<file path="config.mk">
export PLATFORM = asap7
export DESIGN_NAME = klingon_scan_ctrl
export DESIGN_NICKNAME = d
export VERILOG_FILES = /design/src/rtl/klingon_scan_ctrl.sv
export SDC_FILE = /design/constraint.sdc
export NUM_CORES = 1
export LEC_CHECK = 0
export BUFFER_PORTS_ARGS = -buffer_cell BUFx2_ASAP7_75t_R
export CORE_MARGIN = 0.75
export CORE_UTILIZATION = 25
export CORNER = TC
export CTS_CLUSTER_DIAMETER = 25
export DETAILED_ROUTE_END_ITERATION = 12
export MAX_ROUTING_LAYER = M5
export PLACE_DENSITY_LB_ADDON = 0.05
export REMOVE_ABC_BUFFERS = 1
export SLEW_MARGIN = 0
export SYNTH_ARGS = -nofsm -noshare
export SYNTH_HDL_FRONTEND = slang
export SYNTH_SLANG_ARGS = --single-unit
export TNS_END_PERCENT = 1
</file>
<file path="constraint.sdc">
# times in ps, capacitances in fF
create_clock -name clk -period 300 [get_ports clk]
set_input_delay 60 -clock clk [delete_from_list [all_inputs] [get_ports clk]]
set_output_delay 60 -clock clk [all_outputs]
set_load 3 [all_outputs]
</file>
<file path="src/rtl/klingon_scan_ctrl.sv">
// ============================================================================
// Module   : klingon_scan_ctrl
// Purpose  : Time-multiplexed scan controller that shares one external
//            combinational 4-bit -> 7-segment Klingon glyph decoder across
//            NUM_DIGITS common-anode digits. Holds a double-buffered frame
//            (pending/active), steps the decoder input through each digit,
//            and registers the decoder result together with the anode select.
// Options  : KLINGON_SCAN_BLANK_EN - when defined, an all-off BLANK guard of
//            BLANK_CYCLES precedes every digit; otherwise digits switch
//            back-to-back.
// Ports    : clk, rst_n      - clock (rising edge), async active-low reset
//            enable          - 1 = scan, 0 = park in IDLE with display dark
//            load_valid/ready/data - host frame handshake, digit i at [4i+3:4i]
//            dec_in/dec_out  - shared glyph decoder request/result
//            seg, an         - registered segments (act-high), anodes (act-low)
//            frame_done      - one-cycle pulse when the last digit's dwell ends
// Revision : 1.0 - initial release
// ============================================================================
`default_nettype none

module klingon_scan_ctrl #(
    parameter int NUM_DIGITS   = 4,
    parameter int DWELL_CYCLES = 1000,
    parameter int BLANK_CYCLES = 16
) (
    input  logic                    clk,
    input  logic                    rst_n,
    input  logic                    enable,
    input  logic                    load_valid,
    output logic                    load_ready,
    input  logic [4*NUM_DIGITS-1:0] load_data,
    output logic [3:0]              dec_in,
    input  logic [6:0]              dec_out,
    output logic [6:0]              seg,
    output logic [NUM_DIGITS-1:0]   an,
    output logic                    frame_done
);

    localparam int c_IDX_W   = (NUM_DIGITS > 1) ? $clog2(NUM_DIGITS) : 1;
    localparam int c_CNT_MAX = (DWELL_CYCLES > BLANK_CYCLES) ? DWELL_CYCLES : BLANK_CYCLES;
    localparam int c_CNT_W   = (c_CNT_MAX > 1) ? $clog2(c_CNT_MAX) : 1;

    localparam logic [c_CNT_W-1:0]    c_DWELL_LAST = c_CNT_W'(DWELL_CYCLES - 1);
    localparam logic [c_IDX_W-1:0]    c_IDX_LAST   = c_IDX_W'(NUM_DIGITS - 1);
    localparam logic [NUM_DIGITS-1:0] c_AN_ONE     = NUM_DIGITS'(1);
    localparam logic [NUM_DIGITS-1:0] c_AN_OFF     = '1;
`ifdef KLINGON_SCAN_BLANK_EN
    localparam logic [c_CNT_W-1:0]    c_BLANK_LAST = c_CNT_W'(BLANK_CYCLES - 1);
`endif

    typedef enum logic [1:0] {
        ST_IDLE  = 2'd0,
        ST_BLANK = 2'd1,
        ST_SHOW  = 2'd2
    } state_t;

    // State that follows IDLE and every completed SHOW dwell.
`ifdef KLINGON_SCAN_BLANK_EN
    localparam state_t c_DIGIT_ENTRY = ST_BLANK;
`else
    localparam state_t c_DIGIT_ENTRY = ST_SHOW;
`endif

    state_t                    r_state, w_state_nxt;
    logic [c_IDX_W-1:0]        r_idx,   w_idx_nxt;
    logic [c_CNT_W-1:0]        r_cnt,   w_cnt_nxt;
    logic [4*NUM_DIGITS-1:0]   r_active;
    logic [4*NUM_DIGITS-1:0]   r_pending;
    logic                      r_pending_valid;
    logic [6:0]                r_seg;
    logic [NUM_DIGITS-1:0]     r_an;
    logic                      r_frame_done;

    logic                      w_dwell_end;
    logic                      w_last_digit;
    logic                      w_frame_end;
    logic                      w_xfer;
    logic                      w_accept;
    logic [NUM_DIGITS-1:0]     w_an_sel;

    assign w_dwell_end  = (r_cnt == c_DWELL_LAST);
    assign w_last_digit = (r_idx == c_IDX_LAST);
    // A dropped enable aborts the frame, so no boundary and no frame_done.
    assign w_frame_end  = enable && (r_state == ST_SHOW) && w_dwell_end && w_last_digit;

    // Pending frame is promoted only while parked or exactly at a frame
    // boundary, so the active frame is never torn mid-scan.
    assign w_xfer     = r_pending_valid && ((r_state == ST_IDLE) || w_frame_end);
    assign load_ready = !r_pending_valid || w_xfer;
    assign w_accept   = load_valid && load_ready;

    assign dec_in   = r_active[{r_idx, 2'b00} +: 4];
    assign w_an_sel = ~(c_AN_ONE << r_idx);

    assign seg        = r_seg;
    assign an         = r_an;
    assign frame_done = r_frame_done;

    // ------------------------------------------------------------------
    // Scan sequencer: state, digit index and dwell/blank counter
    // ------------------------------------------------------------------
    always_ff @(posedge clk or negedge rst_n) begin
        if (!rst_n) begin
            r_state <= ST_IDLE;
            r_idx   <= '0;
            r_cnt   <= '0;
        end else begin
            r_state <= w_state_nxt;
            r_idx   <= w_idx_nxt;
            r_cnt   <= w_cnt_nxt;
        end
    end

    always_comb begin
        w_state_nxt = r_state;
        w_idx_nxt   = r_idx;
        w_cnt_nxt   = r_cnt;
        if (!enable) begin
            w_state_nxt = ST_IDLE;
            w_idx_nxt   = '0;
            w_cnt_nxt   = '0;
        end else begin
            case (r_state)
                ST_IDLE: begin
                    w_state_nxt = c_DIGIT_ENTRY;
                    w_idx_nxt   = '0;
                    w_cnt_nxt   = '0;
                end
`ifdef KLINGON_SCAN_BLANK_EN
                ST_BLANK: begin
                    if (r_cnt == c_BLANK_LAST) begin
                        w_state_nxt = ST_SHOW;
                        w_cnt_nxt   = '0;
                    end else begin
                        w_cnt_nxt   = r_cnt + c_CNT_W'(1);
                    end
                end
`endif
                ST_SHOW: begin
                    if (w_dwell_end) begin
                        w_state_nxt = c_DIGIT_ENTRY;
                        w_cnt_nxt   = '0;
                        w_idx_nxt   = w_last_digit ? '0 : r_idx + c_IDX_W'(1);
                    end else begin
                        w_cnt_nxt   = r_cnt + c_CNT_W'(1);
                    end
                end
                default: begin
                    w_state_nxt = ST_IDLE;
                    w_idx_nxt   = '0;
                    w_cnt_nxt   = '0;
                end
            endcase
        end
    end

    // ------------------------------------------------------------------
    // Frame buffers and registered display outputs
    // ------------------------------------------------------------------
    always_ff @(posedge clk or negedge rst_n) begin
        if (!rst_n) begin
            r_active        <= '0;
            r_pending       <= '0;
            r_pending_valid <= 1'b0;
            r_seg           <= 7'h00;
            r_an            <= c_AN_OFF;
            r_frame_done    <= 1'b0;
        end else begin
            if (w_xfer) begin
                r_active <= r_pending;
            end
            // Accept and transfer in one cycle keeps pending_valid set.
            if (w_accept) begin
                r_pending       <= load_data;
                r_pending_valid <= 1'b1;
            end else if (w_xfer) begin
                r_pending_valid <= 1'b0;
            end

            r_frame_done <= w_frame_end;

            // seg and an update on the same edge so no digit ghosts.
            if (r_state == ST_SHOW) begin
                r_seg <= dec_out;
                r_an  <= w_an_sel;
            end else begin
                r_seg <= 7'h00;
                r_an  <= c_AN_OFF;
            end
        end
    end

endmodule

`default_nettype wire

</file>
<file path="asap7_excerpts/config.mk">
# From asap7/config.mk (excerpt)
# A value set with ?= is a default, which the design's own settings replace.
export DONT_USE_CELLS          = *x1p*_ASAP7* *xp*_ASAP7*
export DONT_USE_CELLS          += SDF* ICG*
export PLACE_DENSITY ?= 0.60
export MIN_ROUTING_LAYER       ?= M2
export MIN_CLK_ROUTING_LAYER   ?= M4
export MAX_ROUTING_LAYER       ?= M7
</file>
<file path="asap7_excerpts/tech.lef">
# From asap7/lef/asap7_tech_1x_201209.lef (excerpt)
LAYER M1
  TYPE ROUTING ;
  DIRECTION VERTICAL ;
  PITCH 0.036 ;
  WIDTH 0.018 ;
END M1
LAYER M2
  TYPE ROUTING ;
  DIRECTION HORIZONTAL ;
  WIDTH 0.018 ;
  PITCH 0.045 0.036 ;
END M2
LAYER M3
  TYPE ROUTING ;
  DIRECTION VERTICAL ;
  PITCH 0.036 ;
  WIDTH 0.018 ;
END M3
LAYER M4
  TYPE ROUTING ;
  DIRECTION HORIZONTAL ;
  PITCH 0.048 ;
  WIDTH 0.024 ;
END M4
LAYER M5
  TYPE ROUTING ;
  DIRECTION VERTICAL ;
  PITCH 0.048 ;
  WIDTH 0.024 ;
END M5
LAYER M6
  TYPE ROUTING ;
  DIRECTION HORIZONTAL ;
  PITCH 0.064 ;
  WIDTH 0.032 ;
END M6
LAYER M7
  TYPE ROUTING ;
  DIRECTION VERTICAL ;
  PITCH 0.064 ;
  WIDTH 0.032 ;
  TYPE ROUTING ;
  DIRECTION VERTICAL ;
END M7
# From asap7/lef/asap7sc7p5t_28_R_1x_220121a.lef (excerpt)
SITE asap7sc7p5t
  CLASS CORE ;
  SIZE 0.054 BY 0.270 ;
END asap7sc7p5t
</file>
<file path="asap7_excerpts/setRC.tcl">
# From asap7/setRC.tcl (excerpt)
# Resistance in kohm and capacitance in fF, per um of wire. Final timing uses extracted values instead.
set_layer_rc -layer M2 -resistance 4.62311E-02 -capacitance 1.84542E-01
set_layer_rc -layer M3 -resistance 3.63251E-02 -capacitance 1.53955E-01
set_layer_rc -layer M4 -resistance 2.03083E-02 -capacitance 1.89434E-01
set_layer_rc -layer M5 -resistance 1.93005E-02 -capacitance 1.71593E-01
set_layer_rc -layer M6 -resistance 1.18619E-02 -capacitance 1.76146E-01
set_layer_rc -layer M7 -resistance 1.25311E-02 -capacitance 1.47030E-01
set_wire_rc -signal -resistance 3.23151E-02 -capacitance 1.73323E-01
set_wire_rc -clock -resistance 5.13971E-02 -capacitance 1.44549E-01
</file>
<file path="asap7_excerpts/cells.lib">
/* Parts of the Liberty data used for synthesis and timing (excerpt, values as in the source). It
   holds, for a selection of cell families, the type with the most instances after synthesis (run
   1). Some cells of the worst setup path after layout (run 1) are included. Delay tables are given
   for some arcs of that path. All files have the units and conditions of the first. Other cells,
   attributes and tables are omitted. */
/* asap7/lib/NLDM/asap7sc7p5t_INVBUF_RVT_TT_nldm_220122.lib.gz */
library (asap7sc7p5t_INVBUF_RVT_TT_nldm_211120) {
  delay_model : table_lookup;
  capacitive_load_unit (1,ff);
  leakage_power_unit : "1pW";
  time_unit : "1ps";
  voltage_unit : "1V";
  nom_temperature : 25;
  nom_voltage : 0.7;
  operating_conditions (PVT_0P7V_25C) {
    process : 1;
    temperature : 25;
    voltage : 0.7;
  }
  lu_table_template (delay_template_7x7_x1) {
    variable_1 : input_net_transition;
    variable_2 : total_output_net_capacitance;
  }
  cell (BUFx6f_ASAP7_75t_R) {
    area : 0.1458;
    pin (Y) {
      direction : output;
      function : "A";
      max_capacitance : 184.32;
      timing () {
        related_pin : "A";
        timing_sense : positive_unate;
        timing_type : combinational;
        cell_rise (delay_template_7x7_x1) {
          index_1 ("5, 10, 20, 40, 80, 160, 320");
          index_2 ("2.88, 5.76, 11.52, 23.04, 46.08, 92.16, 184.32");
          values ( \
            "14.6889, 17.1104, 21.3629, 29.3102, 44.8283, 75.684, 137.297", \
            "16.4199, 18.8364, 23.095, 31.0416, 46.5694, 77.4367, 139.047", \
            "19.7255, 22.1322, 26.3731, 34.3126, 49.7557, 80.5637, 142.182", \
            "24.7103, 27.1907, 31.4782, 39.4574, 54.9336, 85.8037, 147.427", \
            "31.5073, 34.1041, 38.4662, 46.4557, 61.9693, 92.7839, 154.335", \
            "40.4254, 43.3018, 47.886, 55.9021, 71.342, 102.21, 164.215", \
            "51.7087, 55.0676, 60.1395, 68.4044, 83.7605, 114.497, 176.085" \
          );
        }
      }
    }
    pin (A) {
      direction : input;
      capacitance : 1.20287;
      rise_capacitance : 1.20169;
      fall_capacitance : 1.20287;
    }
  }
  cell (INVx1_ASAP7_75t_R) {
    area : 0.04374;
    leakage_power () {
      value : 51.1588;
    }
    pin (Y) {
      direction : output;
      function : "!A";
      max_capacitance : 46.08;
    }
    pin (A) {
      direction : input;
      capacitance : 0.619928;
      rise_capacitance : 0.619928;
      fall_capacitance : 0.619647;
    }
  }
}
/* asap7/lib/NLDM/asap7sc7p5t_OA_RVT_TT_nldm_211120.lib.gz */
library (asap7sc7p5t_OA_RVT_TT_nldm_211120) {
  cell (OA21x2_ASAP7_75t_R) {
    area : 0.10206;
    leakage_power () {
      value : 177.822;
    }
    pin (Y) {
      direction : output;
      function : "(A1 * B) + (A2 * B)";
      max_capacitance : 92.16;
    }
    pin (A1) {
      direction : input;
      capacitance : 0.554684;
      rise_capacitance : 0.547145;
      fall_capacitance : 0.554684;
    }
    pin (A2) {
      direction : input;
      capacitance : 0.584891;
      rise_capacitance : 0.583924;
      fall_capacitance : 0.584891;
    }
    pin (B) {
      direction : input;
      capacitance : 0.572654;
      rise_capacitance : 0.572654;
      fall_capacitance : 0.565111;
    }
  }
}
/* asap7/lib/NLDM/asap7sc7p5t_SEQ_RVT_TT_nldm_220123.lib */
library (asap7sc7p5t_SEQ_RVT_TT_nldm_220123) {
  cell (DFFASRHQNx1_ASAP7_75t_R) {
    area : 0.37908;
    leakage_power () {
      value : 288.555;
    }
    pin (QN) {
      direction : output;
      function : "IQN";
      max_capacitance : 46.08;
    }
    pin (CLK) {
      direction : input;
      capacitance : 0.462899;
      rise_capacitance : 0.462899;
      fall_capacitance : 0.461096;
    }
    pin (D) {
      direction : input;
      capacitance : 0.561679;
      rise_capacitance : 0.561679;
      fall_capacitance : 0.558755;
    }
    pin (RESETN) {
      direction : input;
      capacitance : 0.73979;
      rise_capacitance : 0.73979;
      fall_capacitance : 0.737324;
    }
    pin (SETN) {
      direction : input;
      capacitance : 1.07945;
      rise_capacitance : 1.07724;
      fall_capacitance : 1.07945;
    }
    ff (IQN,IQNN) {
      clear : "!SETN";
      clocked_on : "CLK";
      next_state : "!D";
      preset : "!RESETN";
    }
  }
}
/* asap7/lib/NLDM/asap7sc7p5t_SIMPLE_RVT_TT_nldm_211120.lib.gz */
library (asap7sc7p5t_SIMPLE_RVT_TT_nldm_211120) {
  lu_table_template (delay_template_7x7_x1) {
    variable_1 : input_net_transition;
    variable_2 : total_output_net_capacitance;
  }
  cell (OR4x2_ASAP7_75t_R) {
    area : 0.11664;
    pin (Y) {
      direction : output;
      function : "(A) + (B) + (C) + (D)";
      max_capacitance : 92.16;
      timing () {
        related_pin : "D";
        timing_sense : positive_unate;
        timing_type : combinational;
        cell_fall (delay_template_7x7_x1) {
          index_1 ("5, 10, 20, 40, 80, 160, 320");
          index_2 ("1.44, 2.88, 5.76, 11.52, 23.04, 46.08, 92.16");
          values ( \
            "45.4296, 50.1401, 57.5439, 69.523, 90.2096, 128.554, 203.711", \
            "46.4845, 51.2015, 58.6112, 70.5957, 91.2721, 129.644, 204.758", \
            "48.3462, 53.0483, 60.4721, 72.4576, 93.1224, 131.505, 206.642", \
            "51.7087, 56.423, 63.8221, 75.8434, 96.5163, 134.886, 210.027", \
            "57.3003, 62.1038, 69.6292, 81.6375, 102.422, 140.747, 215.881", \
            "65.2709, 70.2597, 78.069, 90.4628, 111.522, 150.211, 225.392", \
            "78.0544, 83.3712, 91.613, 104.494, 126.104, 165.046, 240.467" \
          );
        }
      }
    }
    pin (A) {
      direction : input;
      capacitance : 0.594252;
      rise_capacitance : 0.594252;
      fall_capacitance : 0.593237;
    }
    pin (B) {
      direction : input;
      capacitance : 0.551577;
      rise_capacitance : 0.539858;
      fall_capacitance : 0.551577;
    }
    pin (C) {
      direction : input;
      capacitance : 0.548324;
      rise_capacitance : 0.536945;
      fall_capacitance : 0.548324;
    }
    pin (D) {
      direction : input;
      capacitance : 0.565738;
      rise_capacitance : 0.553435;
      fall_capacitance : 0.565738;
    }
  }
}
</file>
Word-level counts from Yosys, hierarchy flattened
Cells that the tools add are included.

word-level totals
  register bits = 59
  bits in latches = 0
  bits in writable memories = 0
  ROM bits = 0
  input port bits = 27
  output and inout bits = 17
  logic and storage cells = 42
  memories = 0

cells by class
  add/sub/neg operators = 2
  multiply operators = 0
  divide/modulo/power cells = 0
  order comparisons = 0
  equal/unequal tests = 4
  shift-type cells = 2
  multiplexer cells = 14
  bitwise operators = 1
  reductions and logical operators = 10

operators by type and width
  operator                                         number
  two-way mux 10 bit                               3
  variable part select 16 x 5 -> 4 bit             1
  two-way mux 2 bit                                6
  adder 10 x 1 -> 10 bit, second input constant    1
  equality test 10 bit, second input constant      1
  two-way mux 7 bit                                1
  logical AND 1 bit                                5
  equality test 2 bit, second input constant       2
  two-way mux 4 bit                                1
  inverter 4 bit                                   1
  case mux 2 bit (2 select lines)                  1
  << shifter 1 x 2 -> 4 bit, first input constant  1
  inequality test 3 bit, second input constant     1
  adder 2 x 1 -> 2 bit, second input constant      1
  zero test 2 bit                                  1
  logical OR 1 bit                                 2
  two-way mux 1 bit                                2
  nonzero test 2 bit                               1
  zero test 1 bit                                  1

Longest topological paths before layout
Gate-level depths: netlist (run 1).

  word-level depth = 9
  depth in mapped cells = 7

Worst setup path after synthesis (run 1)
Ideal clock, no wire load.

  kind = reg-to-output
  from = register r_cnt[0]
  to = output load_ready
  arrival time = 255.5 ps
  data required time = 240.0 ps
  path slack = -15.5 ps
  stages on the path, launching flop included = 6
  path buffers = 1
  cells stage by stage = DFFASRHQNx1 -> OR3x1 -> OR4x2 -> OA31x2 -> BUFx6f -> INVx1

between the ends
  word-level cells in the longest chain between the ends = 6

ends and longest elaborated chain
  what                             line  source
  start, declared                  66    logic [c_CNT_W-1:0] r_cnt, w_cnt_nxt;
  start signal, assigned           110   r_cnt <= w_cnt_nxt;
  equality test 10 bit             81    assign w_dwell_end = (r_cnt == c_DWELL_LAST);
  logical AND 1 bit (2 in series)  84    assign w_frame_end = enable && (r_state == ST_SHOW) && w_dwell_end && w_last_digit;
  logical OR 1 bit                 88    assign w_xfer = r_pending_valid && ((r_state == ST_IDLE) || w_frame_end);
  logical AND 1 bit                88
  logical OR 1 bit                 89    assign load_ready = !r_pending_valid || w_xfer;
  end, declared                    30    output logic load_ready,

No other way between the ends.

Worst setup path in the final report (run 1)
Ends and elaborated chain as after synthesis.

Use of the excerpt's cells after synthesis (run 1)
instances and area
  library cell                   number  area (µm²)
  DFFASRHQNx1                    58      21.987
  INVx1                          42      1.837
  OA21x2                         31      3.164
  BUFx6f                         6       0.875
  OR4x2                          2       0.233
  types not in the excerpt (19)  110     11.037
  total                          249     39.133

Worst setup path after layout (run 1), arc by arc
Extracted parasitics: loads include the wires, and delays are computed at the effective capacitance, not at the whole load.

start of the path
  kind = reg-to-output
  launch clock arrival = 61.9 ps

arc by arc
  library cell  arc        edge in and out  wire delay to the input (ps)  input transition (ps)  fanout  output load (fF)  cell delay (ps)
  DFFASRHQNx1   CLK to QN  rise to fall     0.0                           21.1                   3       2.31              68.8
  OR3x1         C to Y     fall to fall     0.4                           34.9                   2       1.33              36.9
  OR4x2         D to Y     fall to fall     0.1                           16.4                   2       2.04              49.6
  OA31x2        A3 to Y    fall to fall     0.2                           19.5                   2       3.51              32.1
  INVx2         A to Y     fall to rise     0.8                           21.3                   1       1.32              10.9
  BUFx6f        A to Y     rise to rise     0.1                           11.7                   1       3.24              17.2

at the end point
  arrival time = 279.4 ps
  data required time = 240.0 ps
  path slack = -39.4 ps

==> results of run 1 <==
[worst max-delay path, cell delays in order, from the launching register on]
cell         delay, ps
DFFASRHQNx1         69
OR3x1               37
OR4x2               50
OA31x2              32
INVx2               11
BUFx6f              17
[per-stage QoR]
step           std cells  TNS [ps]  hold slack (ps)
3_5_place_dp         449         0             57.1
2_1_floorplan        295      -141             33.3
6_report             469      -125             11.1
4_1_cts              469      -112             10.1
3_3_place_gp         449         0             57.7
5_1_grt              469      -454             7.15
[flip-flops by register name (all words and copies together), names as in the netlist]
name / count
r_active: 16
an: 4
frame_done: 1
seg: 7
r_pending: 16
r_cnt: 10
r_state: 1
r_pending_valid: 1
r_idx: 2
[cell usage after synthesis (4+ instances only)]
library cell / number / area, µm²
DFFASRHQNx1: 58 / 22.0
INVx1: 42 / 1.84
OA21x2: 31 / 3.16
OR3x1: 25 / 2.19
AOI21x1: 14 / 1.63
AND2x2: 13 / 1.14
NAND2x1: 8 / 0.700
OR2x2: 8 / 0.700
AND3x1: 7 / 0.612
BUFx6f: 6 / 0.875
OAI21x1: 6 / 0.700
AO21x1: 5 / 0.437
BUFx2: 4 / 0.292
OA211x2: 4 / 0.467
[logic make-up (layout without fill, tap and decap cells)]
group                     after synthesis  in the layout  share of synthesized area, %
DFF                                    58             58                          56.2
buffers and inverters                  53            124                          7.90
xor gates and xnor gates                4              4                          1.64
other                                   1             58                         0.112
and+or+nand+nor                        69             69                          15.9
AOI/OAI and AO/OA                      64             64                          18.2
[power groups by stage]
stage	registers (mW)	clock network (mW)	logic, mW
finish	0.220	0.222	0.0937
global route	0.222	0.233	0.100
CTS	0.221	0.226	0.0944
detailed placement	0.226	0	0.0920
global placement	0.226	0	0.0918
floorplan	0.225	0	0.0632
[metal layers]
| metal | track usage, % | vias up |
|---|---|---|
| M1 | - | 996 |
| M2 | 12.4 | 1482 |
| M3 | 10.6 | 83 |
| M4 | 2.23 | 28 |
| M5 | 2.43 | 0 |
| M6 | - | 0 |
| M7 | - | - |
[timing repair]
| action | CTS | global route |
|---|---|---|
| setup buffers | 3 | 0 |
| setup endpoints to repair | 5 | 39 |
| endpoints found under the hold margin | 1 | 0 |
| pin swaps | 4 | 10 |
| gates resized for setup | 10 | 3 |
| hold buffers | 1 | 0 |
[area by class of cell]
class / count / area (µm²) / area share (%)
repair buffers: 66 / 5.53 / 10.9
clock inverters: 1 / 0.102 / 0.201
flip-flops and latches: 58 / 22.0 / 43.3
tie cells: 58 / 2.54 / 4.99
multi-input cells: 137 / 14.0 / 27.6
clock buffers: 15 / 2.08 / 4.10
inverters: 42 / 1.88 / 3.70
well taps: 92 / 2.68 / 5.28
[worst max-delay path by stage]
| stage | end | slack [ps] | cells after the start |
|---|---|---|---|
| after floorplan | r_active[0] | -18 | 5 |
| final | load_ready | -39 | 5 |
| after detailed placement | load_ready | 11 | 5 |
| after global routing | load_ready | -52 | 5 |
| after CTS | load_ready | -44 | 5 |
| after global placement | load_ready | 11 | 5 |
==> flow_summary.yaml, run 1 <==
outcome:
  outcome: "complete, but fails checks"
  violations: "setup timing"
setup_path:
  timing.rr.start: "r_cnt[0]"
  worstReg2RegEnd: "r_pending[10]"
  required_ps: 240
  crit_fanout: 3
  crit_start: "r_cnt[0]"
  r2r_slack_ps: -5
  worstRegToRegCells: 6
  setup.worst_path.start_class: "flop"
  end_kind: "primary output"
  critPathArrivalTime_ps: 279
  crit_type: "reg -> out"
clocking:
  h-tree-depth: 3
  cts_buffer_depth: 2
  cts_tree: "built"
  clk_pin_slew_ps: 21
  clock_latency_ps: 62
  cts_sinks: 58
  cts_inserted_buffers: 9
  root_buffer: "BUFx4"
logic_synthesis:
  ys_ff_latch: 58
  synth_warnings: 1
  ys_types: 24
  synth_area_um2: 39.1
  async_flop_share_pct: 100
  ys_seq_area_share_pct: 56.2
  synthCells: 249
  synth_area_per_cell_um2: 0.157
  synth_ff_type: "DFFASRHQNx1"
placed_design:
  dp_hpwl_um: 593
  post-place-ws_ps: 11.1
  place_congestion: 0.561
  postPlaceCellArea_um2: 48.0
  portBuffers: 43
sta:
  slew_viol_final: 0
  fin_ws_ps: -39.4
  relSlewSlack_pct: 65.9
  skew_ps: 3.51
  rsz0062_at_grt: "yes"
  setup-violations-final: 28
  finalCritPeriodShare_pct: 113
  clock.fmax_mhz: 2950
  min_period_ps: 339
  finalHoldViolCount: 0
  tightest_slew_ps: 109
detailed_routing:
  drc: 0
  wl_per_cell_um: 1.77
  viasPerCell: 5.52
  wl_um: 831
  wl_m2_um: 367
  wl_m4_um: 43
  drtAntennaViolNets: 0
  highest_layer: "M5"
  wl_m3_um: 389
  dr.pass1.iters: 2
  initialDrtViolationCount: 43
  vias: 2589
die:
  start_util_pct: 25.3
  io_pins: 44
  die_area_um2: 196
  fp.dieW_um: 14.0
  die-height_um: 14.0
  num_rows: 46
  core_area_um2: 155
power:
  clkPwrFrac_pct: 41.4
  combPwrFrac_pct: 17.5
  pwr-share-seq_pct: 41.1
  power.leakage_nw: 35.7
  p_int_mw: 0.386
  power_switching_mw: 0.150
  p_total_mw: 0.536
  swShare_pct: 28.0
  powerDensity_nw_per_um2: 10600
  ir_drop_v: 0.00260
flow_run:
  maxCapViolations: 0
hold_path:
  hold_path.class: "in -> async"
grt:
  first_global_vias: 2518
  grt_pass1_wl_um: 1310
  gr-total-overflow: 0
  grt.total_usage_pct: 7.32
  grt_max_degree: 31
finish:
  final_area_um2: 50.8
  drive_above_1_share_pct: 40.6
  nFillCells: 776
  finish.utilization_pct: 32.8
  final_cell_mix: "58 x DFFASRHQNx1, 58 x TIEHIx1, 39 x INVx1, 39 x BUFx2, 31 x OA21x2"
  nNetsFinal: 399
  antennaDiodeCount: 0
  synthToLayoutAreaGrowth_pct: 29.8
Power figures use the tool's default switching activity.
==> run 2: changes to the inputs <==
Settings changed: CTS_BUF_LIST set to BUFx8_ASAP7_75t_R.
Clock period 300 ps to 290 ps, I/O delays scaled along.
==> run 2 against run 1 <==
The flow still finishes with violations (setup timing); worst hold slack got worse by 0.31 ps; core utilization increased by 0.15 points; register-to-register slack improved by 5 ps; critical path type unchanged; highest routed layer unchanged.
==> flow_summary.yaml, run 2 (synthesis gave the netlist of run 1 again) <==
clocking:
  cts_inserted_buffers: 9
  h-tree-depth: 3
  clk_pin_slew_ps: 14
  clock_latency_ps: 53
  cts_buffer_depth: 2
  cts_sinks: 58
  root_buffer: "BUFx8"
  cts_tree: "built"
sta:
  finalCritPeriodShare_pct: 110
  fin_ws_ps: -30.1
  relSlewSlack_pct: 65.8
  min_period_ps: 320
  setup-violations-final: 5
  skew_ps: 2.61
  clock.fmax_mhz: 3120
  final.setup.tns_ps: -59.8
  finalHoldViolCount: 0
  slew_viol_final: 0
  rsz0062_at_grt: "yes"
  tightest_slew_ps: 110
grt:
  first_global_vias: 2456
  gr-total-overflow: 0
  grt_pass1_wl_um: 1320
  grt.total_usage_pct: 7.39
  grt_max_degree: 32
die:
  start_util_pct: 25.3
  io_pins: 44
  core_area_um2: 155
  die-height_um: 14.0
  die_area_um2: 196
  fp.dieW_um: 14.0
  num_rows: 46
power:
  pwr-share-seq_pct: 41.2
  power.leakage_nw: 36.2
  combPwrFrac_pct: 17.4
  swShare_pct: 28.7
  power_switching_mw: 0.159
  ir_drop_v: 0.00216
  p_int_mw: 0.396
  clkPwrFrac_pct: 41.3
  powerDensity_nw_per_um2: 10900
hold_path:
  hold_path.class: "in -> reg"
  whs_endpoint: "r_state[1]"
  holdPathStages: 1
  min-delay-start: "enable"
flow_run:
  maxCapViolations: 0
finish:
  drive_above_1_share_pct: 40.9
  finish.utilization_pct: 32.9
  nFillCells: 767
  synthToLayoutAreaGrowth_pct: 30.4
  nNetsFinal: 401
  final_cell_mix: "58 x DFFASRHQNx1, 58 x TIEHIx1, 39 x INVx1, 38 x BUFx2, 31 x OA21x2"
  reg_top3: "r_active x16, r_pending x16, r_cnt x10"
  antennaDiodeCount: 0
  final_area_um2: 51.0
placed_design:
  post-place-ws_ps: -3.59
  dp_hpwl_um: 609
  postPlaceCellArea_um2: 48.1
  portBuffers: 43
  place_congestion: 0.539
detailed_routing:
  drc: 0
  vias: 2591
  dr.pass1.iters: 2
  wl_um: 841
  drtAntennaViolNets: 0
  viasPerCell: 5.50
  wl_per_cell_um: 1.79
  initialDrtViolationCount: 50
setup_path:
  end_kind: "primary output"
  cpPeakStageDelay_ps: 63
  critPathSlowestCell: "DFFASRHQNx1"
  crit_chain: "OR3x1 > OR4x2 > OA31x2 > INVx2 > BUFx6f"
  r2r_slack_ps: 0.3
  worstRegToRegCells: 6
  required_ps: 232
  crit_type: "reg -> out"
  critPathArrivalTime_ps: 262
  crit_fanout: 4
  worstReg2RegEnd: "r_pending[14]"
  setup.worst_path.start_class: "flop"
  timing.rr.start: "r_cnt[2]"
outcome:
  outcome: "complete, but fails checks"
  violations: "setup timing"
run 2: layer usage:
layer / track usage (%) / vias to the layer above / routed length [µm]
M7: - / - / 0
M6: - / 0 / 0
M5: 2.60 / 0 / 28
M4: 2.16 / 33 / 41
M3: 10.9 / 75 / 406
M2: 12.2 / 1483 / 364
M1: - / 1000 / -
run 2: repair_timing:
action / 4_1_cts / 5_1_grt
setup endpoints to repair: 23 / 23
pin swaps: 5 / 13
gates resized for setup: 9 / 3
setup buffers: 4 / 1
hold buffers: 0 / 0
run 2: power groups by stage:
| stage | logic, mW | registers [mW] | clock network [mW] |
|---|---|---|---|
| detailed placement | 0.0950 | 0.234 | 0 |
| floorplan | 0.0654 | 0.233 | 0 |
| finish | 0.0968 | 0.229 | 0.230 |
| global placement | 0.0953 | 0.234 | 0 |
| global route | 0.103 | 0.230 | 0.244 |
| CTS | 0.0979 | 0.229 | 0.234 |
run 2: worst max-delay path, delay by kind of cell (launching register included):
| family | cells | cell delay, ps |
|---|---|---|
| simple gates | 2 | 82 |
| flops | 1 | 63 |
| compound gates | 1 | 33 |
| buf+inv | 2 | 29 |
run 2: cell type report:
| cell class | count | area (µm²) | area share, % |
|---|---|---|---|
| Clock buffer | 11 | 1.92 | 3.77 |
| Clock inverter | 5 | 0.335 | 0.657 |
| Inverter | 42 | 1.88 | 3.68 |
| Multi-Input combinational cell | 137 | 14.0 | 27.4 |
| Sequential cell | 58 | 22.0 | 43.1 |
| Tap cell | 92 | 2.68 | 5.26 |
| Tie cell | 58 | 2.54 | 4.97 |
| Timing Repair Buffer | 68 | 5.69 | 11.1 |
run 2: worst max path at each step:
| stage | to | slack, ps | depth (start not counted) | from |
|---|---|---|---|---|
| finish | load_ready | -30 | 5 | r_cnt[2] |
| CTS | load_ready | -41 | 5 | r_cnt[2] |
| detailed placement | load_ready | -4 | 5 | r_cnt[0] |
| global route | load_ready | -44 | 5 | r_cnt[2] |
| global placement | load_ready | -3 | 5 | r_cnt[0] |
| floorplan | r_active[0] | -28 | 5 | r_cnt[0] |
run 2: per-stage QoR:
stage                     cells  hold WS [ps]  total power, mW
after floorplan             295          31.3            0.298
after global placement      450          57.4            0.329
after detailed placement    450          57.3            0.329
after CTS                   470          8.80            0.561
after global routing        471          7.34            0.578
final                       471          10.8            0.555
==> run 3: changes to the inputs <==
Settings changed: CTS_BUF_LIST BUFx8_ASAP7_75t_R to not set, GPL_TIMING_DRIVEN set to 1, REMOVE_ABC_BUFFERS 1 to not set.
==> run 3 against run 2 <==
Core utilization unchanged; the run still ends with setup timing unresolved; non-clock buffer count up 2; highest routed layer unchanged; sequential cell count unchanged.
==> flow_summary.yaml, run 3 (synthesis gave the netlist of run 1 again) <==
grt:
  gr-total-overflow: 0
  m2_usage_pct: 12.5
  grt_use_m3_pct: 9.51
  grt_max_degree: 33
  grt.total_usage_pct: 6.96
  first_global_vias: 2499
  grt.busiest_layer: "M2"
  grt_pass1_wl_um: 1270
  gr-usage-m4_pct: 1.53
placed_design:
  placed_cells: 453
  post-place-ws_ps: -3.78
  portBuffers: 43
  place_congestion: 0.574
  dp_hpwl_um: 564
setup_path:
  crit_start: "r_cnt[0]"
  timing.rr.start: "r_cnt[0]"
  crit_type: "reg -> out"
  cpPeakStageDelay_ps: 63
  crit_fanout: 6
  worstRegToRegCells: 7
  setup.worst_path.start_class: "flop"
  critPathArrivalTime_ps: 274
  critPathSlowestCell: "DFFASRHQNx1"
  end_kind: "primary output"
  required_ps: 232
  crit_chain: "OR3x1 > OR4x2 > OA31x2 > INVx4 > BUFx6f"
power:
  p_total_mw: 0.535
  ir_drop_v: 0.00195
  powerDensity_nw_per_um2: 10500
  power.leakage_nw: 36.5
outcome:
  violations: "setup timing"
  outcome: "complete, but fails checks"
clocking:
  h-tree-depth: 3
  cts_inserted_buffers: 9
  clock_latency_ps: 61
  root_buffer: "BUFx4"
  clk_pin_slew_ps: 20
  cts_tree: "built"
  cts_buffer_depth: 2
  cts_sinks: 58
sta:
  min_period_ps: 332
  timing.hold.ws_ps: 12.0
  skew_ps: 3.58
  rsz0062_at_grt: "yes"
  finalCritPeriodShare_pct: 115
  clock.fmax_mhz: 3010
  finalHoldViolCount: 0
  setup-violations-final: 21
  tightest_slew_ps: 133
  slew_viol_final: 0
  fin_ws_ps: -42.3
  relSlewSlack_pct: 58.4
die:
  die_area_um2: 196
  io_pins: 44
  fp.dieW_um: 14.0
  num_rows: 46
  die-height_um: 14.0
  start_util_pct: 25.3
  core_area_um2: 155
detailed_routing:
  drc: 0
  initialDrtViolationCount: 66
  wl_m4_um: 39
  vias: 2575
  wl_m2_um: 361
  wl_per_cell_um: 1.67
  wl_um: 789
  drtAntennaViolNets: 0
  dr.pass1.iters: 2
  viasPerCell: 5.44
  wl_m3_um: 351
finish:
  drive_above_1_share_pct: 41.2
  synthToLayoutAreaGrowth_pct: 30.4
  final_cells: 473
  finish.utilization_pct: 32.9
  antennaDiodeCount: 0
  nNetsFinal: 403
  reg_top3: "r_active x16, r_pending x16, r_cnt x10"
  nFillCells: 780
  final_cell_mix: "58 x DFFASRHQNx1, 58 x TIEHIx1, 41 x BUFx2, 39 x INVx1, 31 x OA21x2"
flow_run:
  maxCapViolations: 0
hold_path:
  hold_path.class: "in -> async"
==> run 3: power breakdown <==
part	switching [mW]	internal [mW]	leakage [nW]	total, mW
combinational	0.0487	0.0482	23.7	0.0970
clock	0.0844	0.125	2.54	0.210
sequential	0.0152	0.214	10.2	0.229
==> run 3: worst paths after layout <==
kind                                end  slack, ps
min reg2reg                 r_active[8]         54
max in group asynchronous   r_active[4]        179
max reg2reg                r_pending[5]         -9
min                              seg[4]         12
max                          load_ready        -42
min in group clk                 seg[4]         13
==> run 3: layer usage <==
| layer | share of wire (%) | vias up |
|---|---|---|
| M4 | 4.9 | 35 |
| M3 | 44 | 95 |
| M2 | 46 | 1441 |
| M7 | 0 | - |
| M5 | 4.6 | 0 |
| M6 | 0 | 0 |
| M1 | - | 1004 |
==> run 3: through the flow <==
step	area, µm²	setup TNS [ps]
2_1_floorplan	41.7	-130
3_3_place_gp	48.4	-25.8
3_5_place_dp	48.4	-47.0
4_1_cts	51.0	-273
5_1_grt	51.0	-438
6_report	51.0	-180
==> run 3: repair_timing <==
item / 4_1_cts / 5_1_grt
pin swaps: 7 / 6
hold buffers: 1 / 0
setup buffers: 2 / 1
endpoints found under the hold margin: 1 / 0
setup endpoints to repair: 22 / 35
gates resized for setup: 13 / 0
==> run 3: worst max-delay path: cells and delay by family, from the launching register on <==
| kind | cells | cell delay (ps) |
|---|---|---|
| AND/OR/NAND/NOR | 2 | 82 |
| flip-flops | 1 | 63 |
| AO/OA/AOI/OAI | 1 | 37 |
| buffers and inverters | 2 | 28 |
==> run 3: area by class of cell <==
type                            instances  area, µm²  share of cell area (%)
Sequential cell                        58       22.0                    43.1
Multi-Input combinational cell        137       14.0                    27.4
Timing Repair Buffer                   70       5.90                    11.6
Tap cell                               92       2.68                    5.26
Tie cell                               58       2.54                    4.97
Clock buffer                           16       2.00                    3.91
Inverter                               42       1.92                    3.77
